$ cat config.mk
export PLATFORM = asap7
export DESIGN_NAME = mamba_tile_scheduler
export DESIGN_NICKNAME = d
export VERILOG_FILES = /design/src/rtl/mamba_tile_scheduler_pkg.sv /design/src/rtl/tile_credit_counter.sv /design/src/rtl/mamba_tile_scheduler.sv
export SDC_FILE = /design/constraint.sdc
export NUM_CORES = 1
export LEC_CHECK = 0
export ABC_AREA = 1
export BUFFER_PORTS_ARGS = -buffer_cell BUFx4_ASAP7_75t_R
export CORE_MARGIN = 1
export CORE_UTILIZATION = 59
export CORNER = BC
export DETAILED_ROUTE_END_ITERATION = 16
export GPL_ROUTABILITY_DRIVEN = 0
export PLACE_DENSITY = 0.88
export SLEW_MARGIN = 15
export SYNTH_ARGS = -nofsm -noshare
export SYNTH_HDL_FRONTEND = slang
export SYNTH_SLANG_ARGS = --single-unit
export TNS_END_PERCENT = 10
$ cat constraint.sdc
# times in ps, capacitances in fF
create_clock -name clk -period 320 [get_ports clk]
set_input_delay 16 -clock clk [delete_from_list [all_inputs] [get_ports clk]]
set_output_delay 16 -clock clk [all_outputs]
set_load 0.5 [all_outputs]
$ cat src/rtl/mamba_tile_scheduler_pkg.sv
// Shared types and helpers for the Mamba tile scheduler.
package mamba_sched_pkg;

  typedef enum logic [1:0] {
    IDLE  = 2'd0,
    ISSUE = 2'd1,
    DRAIN = 2'd2,
    DONE  = 2'd3
  } sched_state_t;

  function automatic int n_tiles(input int d, input int tile_size);
    return d / tile_size;
  endfunction

endpackage

$ cat src/rtl/tile_credit_counter.sv
// In-flight counter: +1 on inc, -1 on dec, unchanged on both; flags a dec seen while empty.
module tile_credit_counter #(
  parameter int MAX = 4,
  localparam int CW = $clog2(MAX + 1)
) (
  input  logic          clk,
  input  logic          rst_n,
  input  logic          inc,
  input  logic          dec,
  output logic [CW-1:0] count,
  output logic          underflow
);

  logic [CW-1:0] count_reg;
  logic [CW-1:0] count_next;

  always_comb begin
    count_next = count_reg;
    underflow  = 1'b0;
    unique case ({inc, dec})
      2'b10: begin
        if (count_reg != CW'(MAX)) count_next = count_reg + CW'(1);
      end
      2'b01: begin
        // An empty counter holds at zero rather than wrapping.
        if (count_reg == '0) underflow = 1'b1;
        else                 count_next = count_reg - CW'(1);
      end
      default: count_next = count_reg;
    endcase
  end

  always_ff @(posedge clk or negedge rst_n) begin
    if (!rst_n) count_reg <= '0;
    else        count_reg <= count_next;
  end

  assign count = count_reg;

endmodule

$ cat src/rtl/mamba_tile_scheduler.sv
// Issues one tile-start request per 4-lane tile for a run of tokens,
// throttled by a minimum gap and by the number of tiles still in flight.
module mamba_tile_scheduler
  import mamba_sched_pkg::*;
#(
  parameter int TILE_SIZE       = 4,
  parameter int D               = 256,
  parameter int MAX_OUTSTANDING = 4,
  parameter int TOK_W           = 16,
  parameter int GAP_W           = 8,
  localparam int N_TILES        = n_tiles(D, TILE_SIZE),
  localparam int TI_W           = $clog2(N_TILES),
  localparam int OC_W           = $clog2(MAX_OUTSTANDING + 1)
) (
  input  logic             clk,
  input  logic             rst_n,
  input  logic             cfg_start,
  input  logic [TOK_W-1:0] cfg_n_tokens,
  input  logic [GAP_W-1:0] cfg_gap,
  output logic             busy,
  output logic             done,
  output logic             tile_TVALID,
  input  logic             tile_TREADY,
  output logic [TI_W-1:0]  tile_idx,
  output logic [TOK_W-1:0] tok_idx,
  input  logic             ew_valid,
  input  logic             ew_ready,
  output logic [OC_W-1:0]  outstanding,
  output logic             err_underflow
);

  sched_state_t     state_reg, state_next;
  logic [GAP_W-1:0] gap_cnt_reg, gap_cnt_next;
  logic [GAP_W-1:0] gap_reg, gap_next;
  logic [TOK_W-1:0] n_tokens_reg, n_tokens_next;
  logic [TOK_W-1:0] tok_idx_reg, tok_idx_next;
  logic [TI_W-1:0]  tile_idx_reg, tile_idx_next;
  logic             err_reg, err_next;

  logic issue_fire;
  logic retire;
  logic underflow;
  logic credit_ok;
  logic last_col;
  logic last_tile;

  tile_credit_counter #(
    .MAX (MAX_OUTSTANDING)
  ) u_credit (
    .clk       (clk),
    .rst_n     (rst_n),
    .inc       (issue_fire),
    .dec       (retire),
    .count     (outstanding),
    .underflow (underflow)
  );

  // Request depends only on registered state, so it is stable until it fires:
  // the gap counter is already zero and credits can only grow while waiting.
  assign credit_ok   = outstanding < OC_W'(MAX_OUTSTANDING);
  assign tile_TVALID = (state_reg == ISSUE) && (gap_cnt_reg == '0) && credit_ok;
  assign issue_fire  = tile_TVALID & tile_TREADY;
  assign retire      = ew_valid & ew_ready;

  assign last_col  = tile_idx_reg == TI_W'(N_TILES - 1);
  assign last_tile = last_col && (tok_idx_reg == n_tokens_reg - TOK_W'(1));

  always_comb begin
    state_next    = state_reg;
    gap_next      = gap_reg;
    n_tokens_next = n_tokens_reg;
    tile_idx_next = tile_idx_reg;
    tok_idx_next  = tok_idx_reg;
    gap_cnt_next  = (gap_cnt_reg != '0) ? gap_cnt_reg - GAP_W'(1) : '0;
    err_next      = err_reg | underflow;

    unique case (state_reg)
      IDLE: begin
        if (cfg_start) begin
          n_tokens_next = cfg_n_tokens;
          gap_next      = cfg_gap;
          tile_idx_next = '0;
          tok_idx_next  = '0;
          gap_cnt_next  = '0;
          err_next      = underflow;
          state_next    = (cfg_n_tokens == '0) ? DONE : ISSUE;
        end
      end
      ISSUE: begin
        if (issue_fire) begin
          gap_cnt_next = gap_reg;
          if (last_col) begin
            tile_idx_next = '0;
            tok_idx_next  = tok_idx_reg + TOK_W'(1);
          end else begin
            tile_idx_next = tile_idx_reg + TI_W'(1);
          end
          if (last_tile) state_next = DRAIN;
        end
      end
      DRAIN: begin
        if (outstanding == '0) state_next = DONE;
      end
      DONE: begin
        state_next = IDLE;
      end
      default: begin
        state_next = IDLE;
      end
    endcase
  end

  always_ff @(posedge clk or negedge rst_n) begin
    if (!rst_n) begin
      state_reg    <= IDLE;
      gap_cnt_reg  <= '0;
      gap_reg      <= '0;
      n_tokens_reg <= '0;
      tile_idx_reg <= '0;
      tok_idx_reg  <= '0;
      err_reg      <= 1'b0;
    end else begin
      state_reg    <= state_next;
      gap_cnt_reg  <= gap_cnt_next;
      gap_reg      <= gap_next;
      n_tokens_reg <= n_tokens_next;
      tile_idx_reg <= tile_idx_next;
      tok_idx_reg  <= tok_idx_next;
      err_reg      <= err_next;
    end
  end

  assign busy          = state_reg != IDLE;
  assign done          = state_reg == DONE;
  assign tile_idx      = tile_idx_reg;
  assign tok_idx       = tok_idx_reg;
  assign err_underflow = err_reg;

endmodule

$ cat asap7_excerpts/config.mk
# Excerpt of asap7/config.mk
# The design's config.mk overrides what is set with ?=.
export DONT_USE_CELLS          = *x1p*_ASAP7* *xp*_ASAP7*
export DONT_USE_CELLS          += SDF* ICG*
export IO_PLACER_H             ?= M4
export IO_PLACER_V             ?= M5
export PLACE_DENSITY ?= 0.60
export MIN_ROUTING_LAYER       ?= M2
export MIN_CLK_ROUTING_LAYER   ?= M4
export MAX_ROUTING_LAYER       ?= M7
$ cat asap7_excerpts/tech.lef
# Excerpt of asap7/lef/asap7_tech_1x_201209.lef
LAYER M2
  TYPE ROUTING ;
  DIRECTION HORIZONTAL ;
  WIDTH 0.018 ;
  PITCH 0.045 0.036 ;
END M2
LAYER M3
  TYPE ROUTING ;
  DIRECTION VERTICAL ;
  PITCH 0.036 ;
  WIDTH 0.018 ;
END M3
LAYER M4
  TYPE ROUTING ;
  DIRECTION HORIZONTAL ;
  PITCH 0.048 ;
  WIDTH 0.024 ;
END M4
LAYER M5
  TYPE ROUTING ;
  DIRECTION VERTICAL ;
  PITCH 0.048 ;
  WIDTH 0.024 ;
END M5
LAYER M6
  TYPE ROUTING ;
  DIRECTION HORIZONTAL ;
  PITCH 0.064 ;
  WIDTH 0.032 ;
END M6
LAYER M7
  TYPE ROUTING ;
  DIRECTION VERTICAL ;
  PITCH 0.064 ;
  WIDTH 0.032 ;
  TYPE ROUTING ;
  DIRECTION VERTICAL ;
END M7
# Excerpt of asap7/lef/asap7sc7p5t_28_R_1x_220121a.lef
SITE asap7sc7p5t
  CLASS CORE ;
  SIZE 0.054 BY 0.270 ;
END asap7sc7p5t
$ cat asap7_excerpts/setRC.tcl
# Excerpt of asap7/setRC.tcl
# Resistance in kohm and capacitance in fF, per um of wire. Final timing uses extracted values instead.
set_layer_rc -layer M2 -resistance 4.62311E-02 -capacitance 1.84542E-01
set_layer_rc -layer M3 -resistance 3.63251E-02 -capacitance 1.53955E-01
set_layer_rc -layer M4 -resistance 2.03083E-02 -capacitance 1.89434E-01
set_layer_rc -layer M5 -resistance 1.93005E-02 -capacitance 1.71593E-01
set_layer_rc -layer M6 -resistance 1.18619E-02 -capacitance 1.76146E-01
set_layer_rc -layer M7 -resistance 1.25311E-02 -capacitance 1.47030E-01
set_wire_rc -signal -resistance 3.23151E-02 -capacitance 1.73323E-01
set_wire_rc -clock -resistance 5.13971E-02 -capacitance 1.44549E-01
$ cat asap7_excerpts/cells.lib
/* Parts of the Liberty data used for synthesis and timing (excerpt, values as in the source). It
   holds, for a selection of cell families, the type with the most total area after synthesis of the
   first run. It also covers part of the worst setup path after layout of the first run. Some of
   that path's arcs have their delay table, with only the index points near the path's slews and
   loads. All files have the units and conditions of the first. Everything else is left out. */
/* asap7/lib/NLDM/asap7sc7p5t_AO_RVT_FF_nldm_211120.lib.gz */
library (asap7sc7p5t_AO_RVT_FF_nldm_211120) {
  delay_model : table_lookup;
  capacitive_load_unit (1,ff);
  leakage_power_unit : "1pW";
  time_unit : "1ps";
  voltage_unit : "1V";
  nom_temperature : 0;
  nom_voltage : 0.77;
  operating_conditions (PVT_0P77V_0C) {
    process : 1;
    temperature : 0;
    voltage : 0.77;
  }
  lu_table_template (delay_template_7x7_x1) {
    variable_1 : input_net_transition;
    variable_2 : total_output_net_capacitance;
  }
  cell (AO21x1_ASAP7_75t_R) {
    area : 0.08748;
    leakage_power () {
      value : 82.0151;
    }
    pin (Y) {
      direction : output;
      function : "(A1 * A2) + (B)";
    }
    pin (A1) {
      direction : input;
      capacitance : 0.620008;
      rise_capacitance : 0.620008;
      fall_capacitance : 0.611597;
    }
    pin (A2) {
      direction : input;
      capacitance : 0.634173;
      rise_capacitance : 0.634173;
      fall_capacitance : 0.634001;
    }
    pin (B) {
      direction : input;
      capacitance : 0.634463;
      rise_capacitance : 0.626818;
      fall_capacitance : 0.634463;
    }
  }
  cell (AOI21x1_ASAP7_75t_R) {
    area : 0.11664;
    pin (Y) {
      direction : output;
      function : "(!A1 * !B) + (!A2 * !B)";
      timing () {
        related_pin : "A2";
        timing_sense : negative_unate;
        timing_type : combinational;
        cell_rise (delay_template_7x7_x1) {
          index_1 ("10, 20");
          index_2 ("0.36, 0.72");
          values ( \
            "7.76555, 8.77546", \
            "9.39493, 10.5845" \
          );
        }
      }
    }
    pin (A1) {
      direction : input;
      capacitance : 1.23979;
      rise_capacitance : 1.22328;
      fall_capacitance : 1.23979;
    }
    pin (A2) {
      direction : input;
      capacitance : 1.08977;
      rise_capacitance : 1.08884;
      fall_capacitance : 1.08977;
    }
    pin (B) {
      direction : input;
      capacitance : 1.24162;
      rise_capacitance : 1.24162;
      fall_capacitance : 1.23913;
    }
  }
}
/* asap7/lib/NLDM/asap7sc7p5t_INVBUF_RVT_FF_nldm_220122.lib.gz */
library (asap7sc7p5t_INVBUF_RVT_FF_nldm_211120) {
  lu_table_template (delay_template_7x7_x1) {
    variable_1 : input_net_transition;
    variable_2 : total_output_net_capacitance;
  }
  cell (INVx4_ASAP7_75t_R) {
    area : 0.08748;
    pin (Y) {
      direction : output;
      function : "!A";
      timing () {
        related_pin : "A";
        timing_sense : negative_unate;
        timing_type : combinational;
        cell_fall (delay_template_7x7_x1) {
          index_1 ("20, 40");
          index_2 ("2.88, 5.76");
          values ( \
            "7.1301, 9.94438", \
            "8.92144, 12.7233" \
          );
        }
      }
    }
    pin (A) {
      direction : input;
      capacitance : 2.5933;
      rise_capacitance : 2.5933;
      fall_capacitance : 2.58961;
    }
  }
}
/* asap7/lib/NLDM/asap7sc7p5t_SIMPLE_RVT_FF_nldm_211120.lib.gz */
library (asap7sc7p5t_SIMPLE_RVT_FF_nldm_250407) {
  lu_table_template (delay_template_7x7) {
    variable_1 : input_net_transition;
    variable_2 : total_output_net_capacitance;
  }
  cell (NAND2x1_ASAP7_75t_R) {
    area : 0.08748;
    cell_leakage_power : 73.0228;
    leakage_power () {
      value : 73.0228;
    }
    pin (Y) {
      direction : output;
      function : "(!A) + (!B)";
    }
    pin (A) {
      direction : input;
      capacitance : 1.07898;
      rise_capacitance : 1.07898;
      fall_capacitance : 1.04531;
    }
    pin (B) {
      direction : input;
      capacitance : 1.08055;
      rise_capacitance : 1.07894;
      fall_capacitance : 1.08055;
    }
  }
  cell (NAND2x2_ASAP7_75t_R) {
    area : 0.1458;
    pin (Y) {
      direction : output;
      function : "(!A) + (!B)";
      timing () {
        related_pin : "B";
        timing_sense : negative_unate;
        timing_type : combinational;
        cell_rise (delay_template_7x7) {
          index_1 ("10, 20");
          index_2 ("2.88, 5.76, 11.52, 23.04");
          values ( \
            "10.0419, 14.0515, 21.8378, 37.182", \
            "12.9648, 17.418, 25.23, 40.6147" \
          );
        }
      }
    }
    pin (A) {
      direction : input;
      capacitance : 2.09909;
      rise_capacitance : 2.09909;
      fall_capacitance : 2.03619;
    }
    pin (B) {
      direction : input;
      capacitance : 2.22176;
      rise_capacitance : 2.21795;
      fall_capacitance : 2.22176;
    }
  }
  cell (NOR2x1_ASAP7_75t_R) {
    area : 0.08748;
    cell_leakage_power : 45.8729;
    leakage_power () {
      value : 45.8729;
    }
    pin (Y) {
      direction : output;
      function : "(!A * !B)";
    }
    pin (A) {
      direction : input;
      capacitance : 1.08944;
      rise_capacitance : 1.05275;
      fall_capacitance : 1.08944;
    }
    pin (B) {
      direction : input;
      capacitance : 1.10419;
      rise_capacitance : 1.10419;
      fall_capacitance : 1.10223;
    }
  }
  cell (NOR2x2_ASAP7_75t_R) {
    area : 0.1458;
    pin (Y) {
      direction : output;
      function : "(!A * !B)";
      timing () {
        related_pin : "B";
        timing_sense : negative_unate;
        timing_type : combinational;
        cell_fall (delay_template_7x7) {
          index_1 ("20, 40");
          index_2 ("1.44, 2.88, 5.76, 11.52, 23.04, 46.08");
          values ( \
            "8.93499, 11.553, 15.7468, 22.679, 36.2024, 63.0602", \
            "11.2469, 14.6501, 20.1329, 28.7236, 42.6161, 69.531" \
          );
        }
      }
    }
    pin (A) {
      direction : input;
      capacitance : 2.10831;
      rise_capacitance : 2.03878;
      fall_capacitance : 2.10831;
    }
    pin (B) {
      direction : input;
      capacitance : 2.22658;
      rise_capacitance : 2.22658;
      fall_capacitance : 2.22236;
    }
  }
  cell (OR2x2_ASAP7_75t_R) {
    area : 0.08748;
    pin (Y) {
      direction : output;
      function : "(A) + (B)";
      timing () {
        related_pin : "B";
        timing_sense : positive_unate;
        timing_type : combinational;
        cell_rise (delay_template_7x7) {
          index_1 ("5, 10, 20");
          index_2 ("1.44, 2.88, 5.76");
          values ( \
            "13.5232, 15.8733, 20.0137", \
            "15.043, 17.3886, 21.5341", \
            "17.8193, 20.1622, 24.3099" \
          );
        }
      }
    }
    pin (A) {
      direction : input;
      capacitance : 0.574119;
      rise_capacitance : 0.561511;
      fall_capacitance : 0.574119;
    }
    pin (B) {
      direction : input;
      capacitance : 0.572042;
      rise_capacitance : 0.572042;
      fall_capacitance : 0.571471;
    }
  }
}
/* asap7/lib/NLDM/asap7sc7p5t_SEQ_RVT_FF_nldm_220123.lib */
library (asap7sc7p5t_SEQ_RVT_FF_nldm_220123) {
  cell (DFFASRHQNx1_ASAP7_75t_R) {
    area : 0.37908;
    leakage_power () {
      value : 190.671;
    }
    pin (QN) {
      direction : output;
      function : "IQN";
    }
    pin (CLK) {
      direction : input;
      capacitance : 0.503152;
      rise_capacitance : 0.503152;
      fall_capacitance : 0.502958;
    }
    pin (D) {
      direction : input;
      capacitance : 0.623429;
      rise_capacitance : 0.623429;
      fall_capacitance : 0.620511;
    }
    pin (RESETN) {
      direction : input;
      capacitance : 0.802909;
      rise_capacitance : 0.802909;
      fall_capacitance : 0.800303;
    }
    pin (SETN) {
      direction : input;
      capacitance : 1.16446;
      rise_capacitance : 1.16211;
      fall_capacitance : 1.16446;
    }
    ff (IQN,IQNN) {
      clear : "!SETN";
      clocked_on : "CLK";
      next_state : "!D";
      preset : "!RESETN";
    }
  }
}
; ---- Use of the excerpt's cells after synthesis of the first run
[synth_cell_usage]
columns = cell_type, count, total_area_um2
row1 = DFFASRHQNx1, 60, 22.745
row2 = NOR2x1, 68, 5.949
row3 = AO21x1, 39, 3.412
row4 = NAND2x1, 37, 3.237
row5 = AOI21x1, 16, 1.866
row6 = NAND2x2, 4, 0.583
row7 = NOR2x2, 2, 0.292
row8 = INVx4, 3, 0.262
row9 = OR2x2, 1, 0.087
row10 = other types (27), 227, 22.016
row11 = total, 457, 60.449

; ---- Cell delays on the worst setup path of the routed design of the first run
; With extracted wires. A load is pins plus wire; the timer also models wire resistance, so a delay can differ from the table's value at that load.
[layout_path_start]
path_kind = reg-to-reg
launch_clock_arrival_ps = 46.1
[layout_arcs]
columns = cell_type, arc, edges, input_wire_delay_ps, input_transition_ps, fanout, output_load_fF, arc_delay_ps
row1 = DFFASRHQNx1, CLK->QN, rise->fall, 0.0, 25.2, 7, 8.49, 68.7
row2 = NAND2x2, A->Y, fall->rise, 0.8, 56.2, 3, 4.95, 26.6
row3 = NOR2x2, B->Y, rise->fall, 0.4, 30.6, 9, 12.88, 25.9
row4 = NAND2x2, A->Y, fall->rise, 3.2, 41.8, 4, 7.53, 27.7
row5 = INVx4, A->Y, rise->fall, 0.7, 34.6, 2, 3.81, 9.4
row6 = NAND2x2, B->Y, fall->rise, 0.4, 12.6, 4, 6.15, 15.2
row7 = NOR2x2, B->Y, rise->fall, 0.6, 24.2, 1, 1.15, 8.8
row8 = XOR2x2, A->Y, fall->rise, 0.1, 10.7, 2, 2.64, 27.2
row9 = NOR2x1, B->Y, rise->fall, 0.2, 12.6, 1, 1.06, 8.5
row10 = NAND2x1, A->Y, fall->rise, 0.0, 10.8, 1, 0.65, 9.4
row11 = OR2x2, B->Y, rise->rise, 0.0, 9.9, 1, 1.28, 14.7
row12 = OAI21x1, A1->Y, rise->fall, 0.1, 7.5, 1, 1.23, 7.2
row13 = AOI21x1, A2->Y, fall->rise, 0.1, 17.5, 1, 0.71, 10.1
[layout_path_end]
arrival_ps = 312.2
required_ps = 352.5
path_slack_ps = 40.3

==> flow_summary_export.csv, run 1 <==
group,metric,value,unit
sta,tightest_slew,141,ps
global_route,grt_pass1_vias,4268,
status,status,"complete, but fails checks",
sta,final-hold-violation-count,3,
clock_network,cts_root_buffer,"BUFx2",
place,placed_cell_area,69.8,um^2
power_and_ir_drop,power_frac_clock,12.8,%
finish,nets,654,
clock_network,clock_sinks,60,
routing,vias,4399,
finish,final_cells,703,
routing,drt-initial-drc-count,109,
power_and_ir_drop,p_seq_share,31.4,%
routing,postRouteAntennaNets,0,
clock_network,cts_htree_levels,3,
critical_path,worstPathMaxFanout,9,
critical_path,crit_type,"flip-flop to flip-flop",
floorplanning,die-area,147,um^2
floorplanning,die_x,12.1,um
synth,synth_cell_type_count,36,
clock_network,clock_path_buffers,2,
power_and_ir_drop,ir_worst_vdd,9.60,mV
finish,final_cell_mix,"68 x NOR2x1, 65 x INVx1, 63 x BUFx2, 60 x DFFASRHQNx1, 60 x TIEHIx1",
worst_hold_path,min_path_type,"input port to asynchronous set/reset pin",
synth,synth_cells,457,
synth,async_reset_ff_share,100,%
synth,ys_ff_latch,60,
critical_path,end_kind,"flip-flop",
flow_run,maxCapViolCount,0,
floorplanning,pin_count,59,
finish,drive_gt1_share,31.8,%
sta,fin_crit_sh,87.4,%
routing,dr.pass1.iters,4,
power_and_ir_drop,powerDensity,22000,nW/um^2
place,io_buffers,58,
sta,setup_viol,0,
sta,drv_slew,0,
finish,antenna-diode-count,0,
sta,fin_hold_ws,-1.97,ps
power_and_ir_drop,pwr-share-comb,55.7,%
critical_path,required,353,ps
sta,finalCriticalPeriod,280,ps
critical_path,startpoint_type,"flip-flop",
routing,routed_wl,1130,um
power_and_ir_drop,p_sw,0.738,mW
global_route,grt-ovfl-total,0,
critical_path,worst-r2r-cell-count,12,
synth,synthFlopType,"DFFASRHQNx1",
clock_network,cts.clk_slew.worst_paths,25,ps
place,dp_hpwl,829,um
power_and_ir_drop,total_power,1.65,mW
finish,design_area,75.3,um^2
power_and_ir_drop,cellLeakagePower,39.1,nW
clock_network,cts_inserted_buffers,9,
floorplanning,start_util,60.2,%
finish,fillers,493,
clock_network,cts_setup_buffers,0,
clock_network,clkLatencyLatePin,47,ps
finish,final_common_cell,"NOR2x1",
sta,setup_tns,0,ps
finish,fin_util,75.1,%
critical_path,rr_startpoint,"n_tokens_reg[0]",
synth,syn-cell-area,60.4,um^2
floorplanning,die_h,12.1,um
clock_network,cts_tree,"built",
floorplanning,coreArea,100,um^2
global_route,grt_pass1_wl,1920,um
routing,viasPerCell,6.26,
critical_path,r2r_slack,40,ps
critical_path,r2r_end,"state_reg[0]",
synth,synth_adder_area_share,0,%
power_and_ir_drop,p_sw_share,44.6,%
status,violations,"hold timing",
routing,route.detailed.wl_per_inst,1.61,um
sta,relSlewSlack,55.9,%
place,placed_cells,633,
global_route,track_usage,9.92,%
synth,synthSimpleGateAreaFrac,30.3,%
synth,synth_warnings,1,
power_and_ir_drop,internal_power,0.916,mW
floorplanning,rows,37,
sta,fmax,3580,MHz
synth,yosysSeqAreaShare,37.6,%
synth,synth_xor_area_share,6.42,%
routing,drc_errors,0,
global_route,grt_max_degree,57,
finish,area_growth,24.6,%
synth,synth_comb_area_leader,"simple AND/OR/NAND/NOR gates",
critical_path,cp.arrival,312,ps
synth,synth-compound-area-share,17.7,%
synth,syn_area_per_cell,0.132,um^2
sta,grt_setup_unrepaired,"false",
sta,clock-skew-final,4.76,ps
[how the worst max path moves through the flow]
stage                    start      endpoint  slack (ps)
2_1_floorplan  n_tokens_reg[4]  state_reg[0]          79
3_3_place_gp   n_tokens_reg[0]  state_reg[0]          54
3_5_place_dp   n_tokens_reg[0]  state_reg[0]          48
4_1_cts        n_tokens_reg[0]  state_reg[0]          42
5_1_grt        n_tokens_reg[0]  state_reg[0]          34
6_report       n_tokens_reg[0]  state_reg[0]          40
[power by group through the flow]
stage                     Clock [mW]  Sequential (mW)  Combinational (mW)
after floorplan                    0            0.477               0.850
after global placement             0            0.524               0.889
after detailed placement           0            0.528               0.900
after CTS                      0.212            0.520               0.918
after global routing           0.223            0.529               0.962
final                          0.212            0.520               0.921
[worst max-delay path, cell delays in order, from the launching register on]
cell and delay (ps):
DFFASRHQNx1 69, NAND2x2 27, NOR2x2 26, NAND2x2 28, INVx4 9, NAND2x2 15
NOR2x2 9, XOR2x2 27, NOR2x1 9, NAND2x1 9, OR2x2 15, OAI21x1 7
AOI21x1 10
[Yosys cell counts, types with 7 or more instances]
cell type    number  area [um^2]
AND2x2           22         1.92
AND3x1           11        0.962
AO21x1           39         3.41
AO32x1            8        0.933
AOI21x1          16         1.87
BUFx2            12        0.875
DFFASRHQNx1      60         22.7
INVx1            65         2.84
NAND2x1          37         3.24
NAND3x1          13         2.08
NOR2x1           68         5.95
NOR3x1            9         1.44
OA21x2           10         1.02
OAI21x1          23         2.68
OR4x1             7        0.714
XNOR2x2           8         1.28
XOR2x2           14         2.25
[cells by family (layout without fill, tap and decap cells)]
group,count (synthesis),after routing
AOI/OAI and AO/OA,101,101
other,1,60
DFF,60,60
buffers and inverters,87,200
and+or+nand+nor,184,184
xor gates and xnor gates,24,24
[metrics by stage]
| stage | hold WS [ps] | setup slack (ps) |
|---|---|---|
| global route | 0.977 | 34.1 |
| CTS | 2.29 | 42.5 |
| global placement | 36.3 | 53.9 |
| detailed placement | 36.4 | 48.0 |
| floorplan | -0.903 | 79.3 |
| finish | -1.97 | 40.3 |
[final cells by class]
cell class,count,area (um^2),share of cell area (%)
multi-input cells,309,32.9,43.7
repair buffers,115,10.1,13.4
clock inverters,5,0.481,0.639
inverters,69,3.16,4.20
clock buffers,11,1.12,1.49
well taps,74,2.16,2.86
flip-flops and latches,60,22.7,30.2
tie cells,60,2.62,3.48
[per-layer routing]
metal | up-vias | share of wire (%) | routed length [um] | global-route usage (%)
M1 | 1744 | - | - | -
M2 | 2350 | 35 | 393 | 21.4
M3 | 255 | 53 | 600 | 21.1
M4 | 50 | 8.1 | 92 | 2.18
M5 | 0 | 4.0 | 45 | 3.75
M6 | 0 | 0 | 0 | 0
M7 | - | 0 | 0 | 0
[what timing repair did]
item                                   4_1_cts  5_1_grt
hold buffers                                54        0
endpoints found under the hold margin       86        0
gates resized for setup                      0        0
(Power assumes the default switching activity.)
==> run 2, diff against run 1 <==
--- a/config.mk
+++ b/config.mk
@@ -7,8 +7,10 @@
 export LEC_CHECK = 0
 export ABC_AREA = 1
 export BUFFER_PORTS_ARGS = -buffer_cell BUFx4_ASAP7_75t_R
+export CELL_PAD_IN_SITES_DETAIL_PLACEMENT = 1
+export CELL_PAD_IN_SITES_GLOBAL_PLACEMENT = 1
 export CORE_MARGIN = 1
-export CORE_UTILIZATION = 59
+export CORE_UTILIZATION = 47
 export CORNER = BC
 export DETAILED_ROUTE_END_ITERATION = 16
 export GPL_ROUTABILITY_DRIVEN = 0
==> flow_summary_export.csv, run 2 (synthesized netlist as in run 1, its figures left out) <==
group,metric,value,unit
status,status,"finished clean",
critical_path,worst-r2r-cell-count,12,
sta,setup_viol,0,
sta,layout_setup_ws,41.2,ps
routing,drt-initial-drc-count,126,
floorplanning,die_h,13.3,um
sta,fmax,3590,MHz
critical_path,end_kind,"flip-flop",
finish,final_common_cell,"NOR2x1",
clock_network,cts_resized,0,
floorplanning,die_x,13.3,um
global_route,grt_pass1_vias,4444,
clock_network,holdBufCountCts,52,
routing,m2_length,461,um
sta,relSlewSlack,48.1,%
routing,viasPerCell,6.26,
floorplanning,start_util,48.4,%
critical_path,startpoint_type,"flip-flop",
sta,fin_hold_ws,2.40,ps
routing,route.m4.wl,86,um
clock_network,cts_root_buffer,"BUFx4",
finish,drive_gt1_share,31.7,%
routing,postRouteAntennaNets,0,
routing,dr.pass1.iters,4,
critical_path,required,353,ps
routing,vias,4448,
finish,fillers,958,
place,place_ws,46.6,ps
sta,tightest_slew,166,ps
floorplanning,pin_count,59,
floorplanning,die-area,178,um^2
worst_hold_path,min_path_type,"input port to asynchronous set/reset pin",
sta,finalCriticalPeriod,279,ps
routing,route.detailed.wl_per_inst,1.78,um
flow_run,maxCapViolCount,0,
sta,setup_tns,0,ps
sta,fin_crit_sh,87.1,%
global_route,grt_max_degree,61,
global_route,grt_pass1_wl,2120,um
sta,grt_setup_unrepaired,"false",
critical_path,crit_type,"flip-flop to flip-flop",
critical_path,r2r_slack,41,ps
global_route,grt-ovfl-total,0,
global_route,track_usage,9.15,%
clock_network,clock_sinks,60,
floorplanning,coreArea,125,um^2
clock_network,cts_htree_levels,3,
finish,nets,653,
critical_path,r2r_end,"state_reg[0]",
routing,routed_wl,1260,um
critical_path,cp.arrival,311,ps
clock_network,clkLatencyLatePin,47,ps
routing,drc_errors,0,
place,dp_hpwl,927,um
finish,antenna-diode-count,0,
power_and_ir_drop,cellLeakagePower,39.2,nW
sta,final-hold-violation-count,0,
place,io_buffers,58,
floorplanning,rows,41,
clock_network,cts_inserted_buffers,9,
sta,drv_slew,0,
sta,clock-skew-final,2.92,ps
finish,area_growth,25.0,%
finish,final_cell_mix,"68 x NOR2x1, 67 x BUFx4, 65 x INVx1, 60 x DFFASRHQNx1, 60 x TIEHIx1",
critical_path,worstPathMaxFanout,9,
clock_network,cts.clk_slew.worst_paths,17,ps
power_and_ir_drop,powerDensity,22100,nW/um^2
clock_network,cts_setup_buffers,0,
critical_path,rr_startpoint,"n_tokens_reg[1]",
power_and_ir_drop,ir_worst_vdd,12.8,mV
routing,wl_m3,661,um
power_and_ir_drop,total_power,1.67,mW
clock_network,clock_path_buffers,2,
clock_network,cts_tree,"built",
## run 2: layout make-up
cell class | instances | area, um^2 | share of cell area (%)
multi-input combinational | 309 | 32.9 | 43.5
sequential | 60 | 22.7 | 30.1
timing repair buffer | 114 | 10.0 | 13.3
inverter | 69 | 3.16 | 4.19
tie | 60 | 2.62 | 3.47
tap | 82 | 2.39 | 3.16
clock buffer | 11 | 1.27 | 1.68
clock inverter | 5 | 0.423 | 0.560
## run 2: per-stage QoR
| step | cells | util (%) | area (um^2) |
|---|---|---|---|
| 5_1_grt | 710 | 60.5 | 75.6 |
| 3_3_place_gp | 641 | 56.0 | 70.0 |
| 3_5_place_dp | 641 | 56.0 | 70.0 |
| 4_1_cts | 709 | 60.4 | 75.5 |
| 6_report | 710 | 60.5 | 75.6 |
| 2_1_floorplan | 516 | - | 63.0 |
## run 2: worst max-delay path by stage
stage                                from            to  slack (ps)  cells after the start
final                     n_tokens_reg[1]  state_reg[0]          41                     12
after global routing      n_tokens_reg[1]  state_reg[0]          32                     12
after CTS                 n_tokens_reg[0]  state_reg[0]          43                     12
after detailed placement  n_tokens_reg[0]  state_reg[0]          47                     12
after global placement    n_tokens_reg[0]  state_reg[0]          53                     12
after floorplan           n_tokens_reg[4]  state_reg[0]          79                     12
## run 2: power breakdown
group          switching, mW  internal (mW)  leakage, nW
Clock                  0.117          0.104         1.30
Combinational          0.479          0.447         31.3
Sequential             0.142          0.379         6.55
## run 2: metal layers
metal  track usage [%]  share of wire (%)
M6                   0                  0
M7                   0                  0
M5                3.62                4.3
M4                1.81                6.8
M2                19.7                 36
M3                19.5                 52
## run 2: worst max-delay path, stage by stage, from the launching register on
cell	delay, ps
DFFASRHQNx1	68
NAND2x2	25
NOR2x2	27
NAND2x2	28
INVx4	9
NAND2x2	15
NOR2x2	9
XOR2x2	27
NOR2x1	9
NAND2x1	10
OR2x2	15
OAI21x1	7
AOI21x1	10
==> run 3, diff against run 2 <==
--- a/config.mk
+++ b/config.mk
@@ -14,7 +14,7 @@
 export CORNER = BC
 export DETAILED_ROUTE_END_ITERATION = 16
 export GPL_ROUTABILITY_DRIVEN = 0
-export PLACE_DENSITY = 0.88
+export PLACE_DENSITY = 0.86
 export SLEW_MARGIN = 15
 export SYNTH_ARGS = -nofsm -noshare
 export SYNTH_HDL_FRONTEND = slang
==> flow_summary_export.csv, run 3 (synthesized netlist as in run 1, its figures left out) <==
group,metric,value,unit
power_and_ir_drop,internal_power,0.927,mW
sta,clock-skew-final,3.60,ps
clock_network,cts_root_buffer,"BUFx4",
power_and_ir_drop,ir_worst_vdd,13.0,mV
global_route,track_usage,9.18,%
finish,seqCellArea,22.7,um^2
status,status,"finished clean",
clock_network,cts_resized,0,
place,dp_hpwl,900,um
floorplanning,die_x,13.3,um
power_and_ir_drop,power_frac_clock,13.5,%
sta,grt_setup_unrepaired,"false",
flow_run,maxCapViolCount,0,
sta,layout_setup_ws,39.9,ps
sta,finalCriticalPeriod,280,ps
power_and_ir_drop,p_seq_share,31.1,%
finish,area_growth,25.0,%
global_route,grt-ovfl-total,0,
clock_network,cts_tree,"built",
sta,setup_tns,0,ps
power_and_ir_drop,p_sw_share,44.6,%
sta,tightest_slew,169,ps
global_route,grt_pass1_vias,4442,
floorplanning,pin_count,59,
floorplanning,die-area,178,um^2
critical_path,end_kind,"flip-flop",
global_route,grt_pass1_wl,2110,um
routing,routed_wl,1270,um
power_and_ir_drop,powerDensity,22100,nW/um^2
clock_network,cts_inserted_buffers,9,
clock_network,clkLatencyLatePin,48,ps
routing,vias,4483,
finish,fillers,960,
finish,final_common_cell,"NOR2x1",
floorplanning,die_h,13.3,um
place,io_buffers,58,
power_and_ir_drop,pwr-share-comb,55.4,%
power_and_ir_drop,cellLeakagePower,39.2,nW
sta,setup_viol,0,
routing,drt-initial-drc-count,122,
global_route,grt_max_degree,61,
sta,final-hold-violation-count,0,
critical_path,critPathSlowestCell,"DFFASRHQNx1",
sta,relSlewSlack,47.1,%
routing,viasPerCell,6.31,
finish,final_cell_mix,"68 x NOR2x1, 67 x BUFx4, 65 x INVx1, 60 x DFFASRHQNx1, 60 x TIEHIx1",
floorplanning,start_util,48.4,%
finish,multi_input_comb_area,32.9,um^2
routing,postRouteAntennaNets,0,
power_and_ir_drop,p_sw,0.746,mW
critical_path,required,353,ps
floorplanning,rows,41,
power_and_ir_drop,total_power,1.67,mW
finish,nets,653,
critical_path,crit_chain,"NAND2x2 > NOR2x2 > NAND2x2 > INVx4 > NAND2x2 > NOR2x2 > XOR2x2 > NOR2x1 > NAND2x1 > OR2x2 > OAI21x1 > AOI21x1",
sta,drv_slew,0,
critical_path,cp.arrival,313,ps
floorplanning,coreArea,125,um^2
sta,fin_crit_sh,87.5,%
routing,drc_errors,0,
clock_network,clock_path_buffers,2,
sta,fin_hold_ws,2.72,ps
critical_path,slowest_delay,67,ps
sta,fmax,3570,MHz
clock_network,cts.clk_slew.worst_paths,17,ps
finish,drive_gt1_share,31.7,%
critical_path,startpoint_type,"flip-flop",
critical_path,crit_path_frequent_cell,"NAND2x2",
clock_network,cts_htree_levels,3,
critical_path,crit_type,"flip-flop to flip-flop",
finish,antenna-diode-count,0,
routing,route.detailed.wl_per_inst,1.78,um
clock_network,clock_sinks,60,
critical_path,worstPathMaxFanout,9,
worst_hold_path,min_path_type,"input port to flip-flop",
place,place_ws,47.3,ps
routing,dr.pass1.iters,4,
-- run 3: timing repair --
item / CTS / global route
hold endpoints to repair: 85 / 0
setup buffers: 0 / 0
hold buffers: 53 / 0
-- run 3: critical path: cells and delay by family (launching register included) --
family          cells  cell delay (ps)
buf+inv             1               10
xor+xnor            1               27
flops               1               67
simple gates        8              138
compound gates      2               18
-- run 3: power by group through the flow --
| stage | registers (mW) | clock network [mW] | logic [mW] |
|---|---|---|---|
| after floorplan | 0.477 | 0 | 0.850 |
| after global placement | 0.525 | 0 | 0.895 |
| after detailed placement | 0.528 | 0 | 0.906 |
| after CTS | 0.521 | 0.227 | 0.925 |
| after global routing | 0.531 | 0.236 | 0.974 |
| final | 0.520 | 0.225 | 0.927 |
-- run 3: path summary, 6_finish.rpt --
kind | startpoint | to | slack (ps) | cells after the start
min in group asynchronous | rst_n | gap_cnt_reg[5] | 11 | 3
max reg2reg | n_tokens_reg[0] | state_reg[0] | 40 | 12
max in group asynchronous | rst_n | gap_reg[4] | 264 | 4
max | n_tokens_reg[0] | state_reg[0] | 40 | 12
min reg2reg | tile_idx[2] | tile_idx[2] | 42 | 1
min | cfg_start | state_reg[0] | 3 | 4
-- run 3: final cells by class --
type                       instances  area share [%]
inverter                          69            4.19
tie                               60            3.47
multi-input combinational        309            43.5
sequential                        60            30.1
clock buffer                      10            1.52
tap                               82            3.16
clock inverter                     6           0.733
timing repair buffer             114            13.3
-- run 3: metal layers --
layer  share of wire, %  wire [um]  GRT usage, %  vias up
M3                   52        659          19.5      220
M7                    0          0             0        -
M2                   37        463          19.7     2468
M1                    -          -             -     1742
M5                  3.8         48          3.11        0
M6                    0          0             0        0
M4                  7.4         94          2.44       53
-- run 3: stage by stage --
| stage | std cells | util (%) | area [um^2] |
|---|---|---|---|
| global placement | 641 | 56.0 | 70.0 |
| floorplan | 516 | - | 63.0 |
| finish | 710 | 60.5 | 75.6 |
| CTS | 710 | 60.5 | 75.6 |
| detailed placement | 641 | 56.0 | 70.0 |
| global route | 710 | 60.5 | 75.6 |
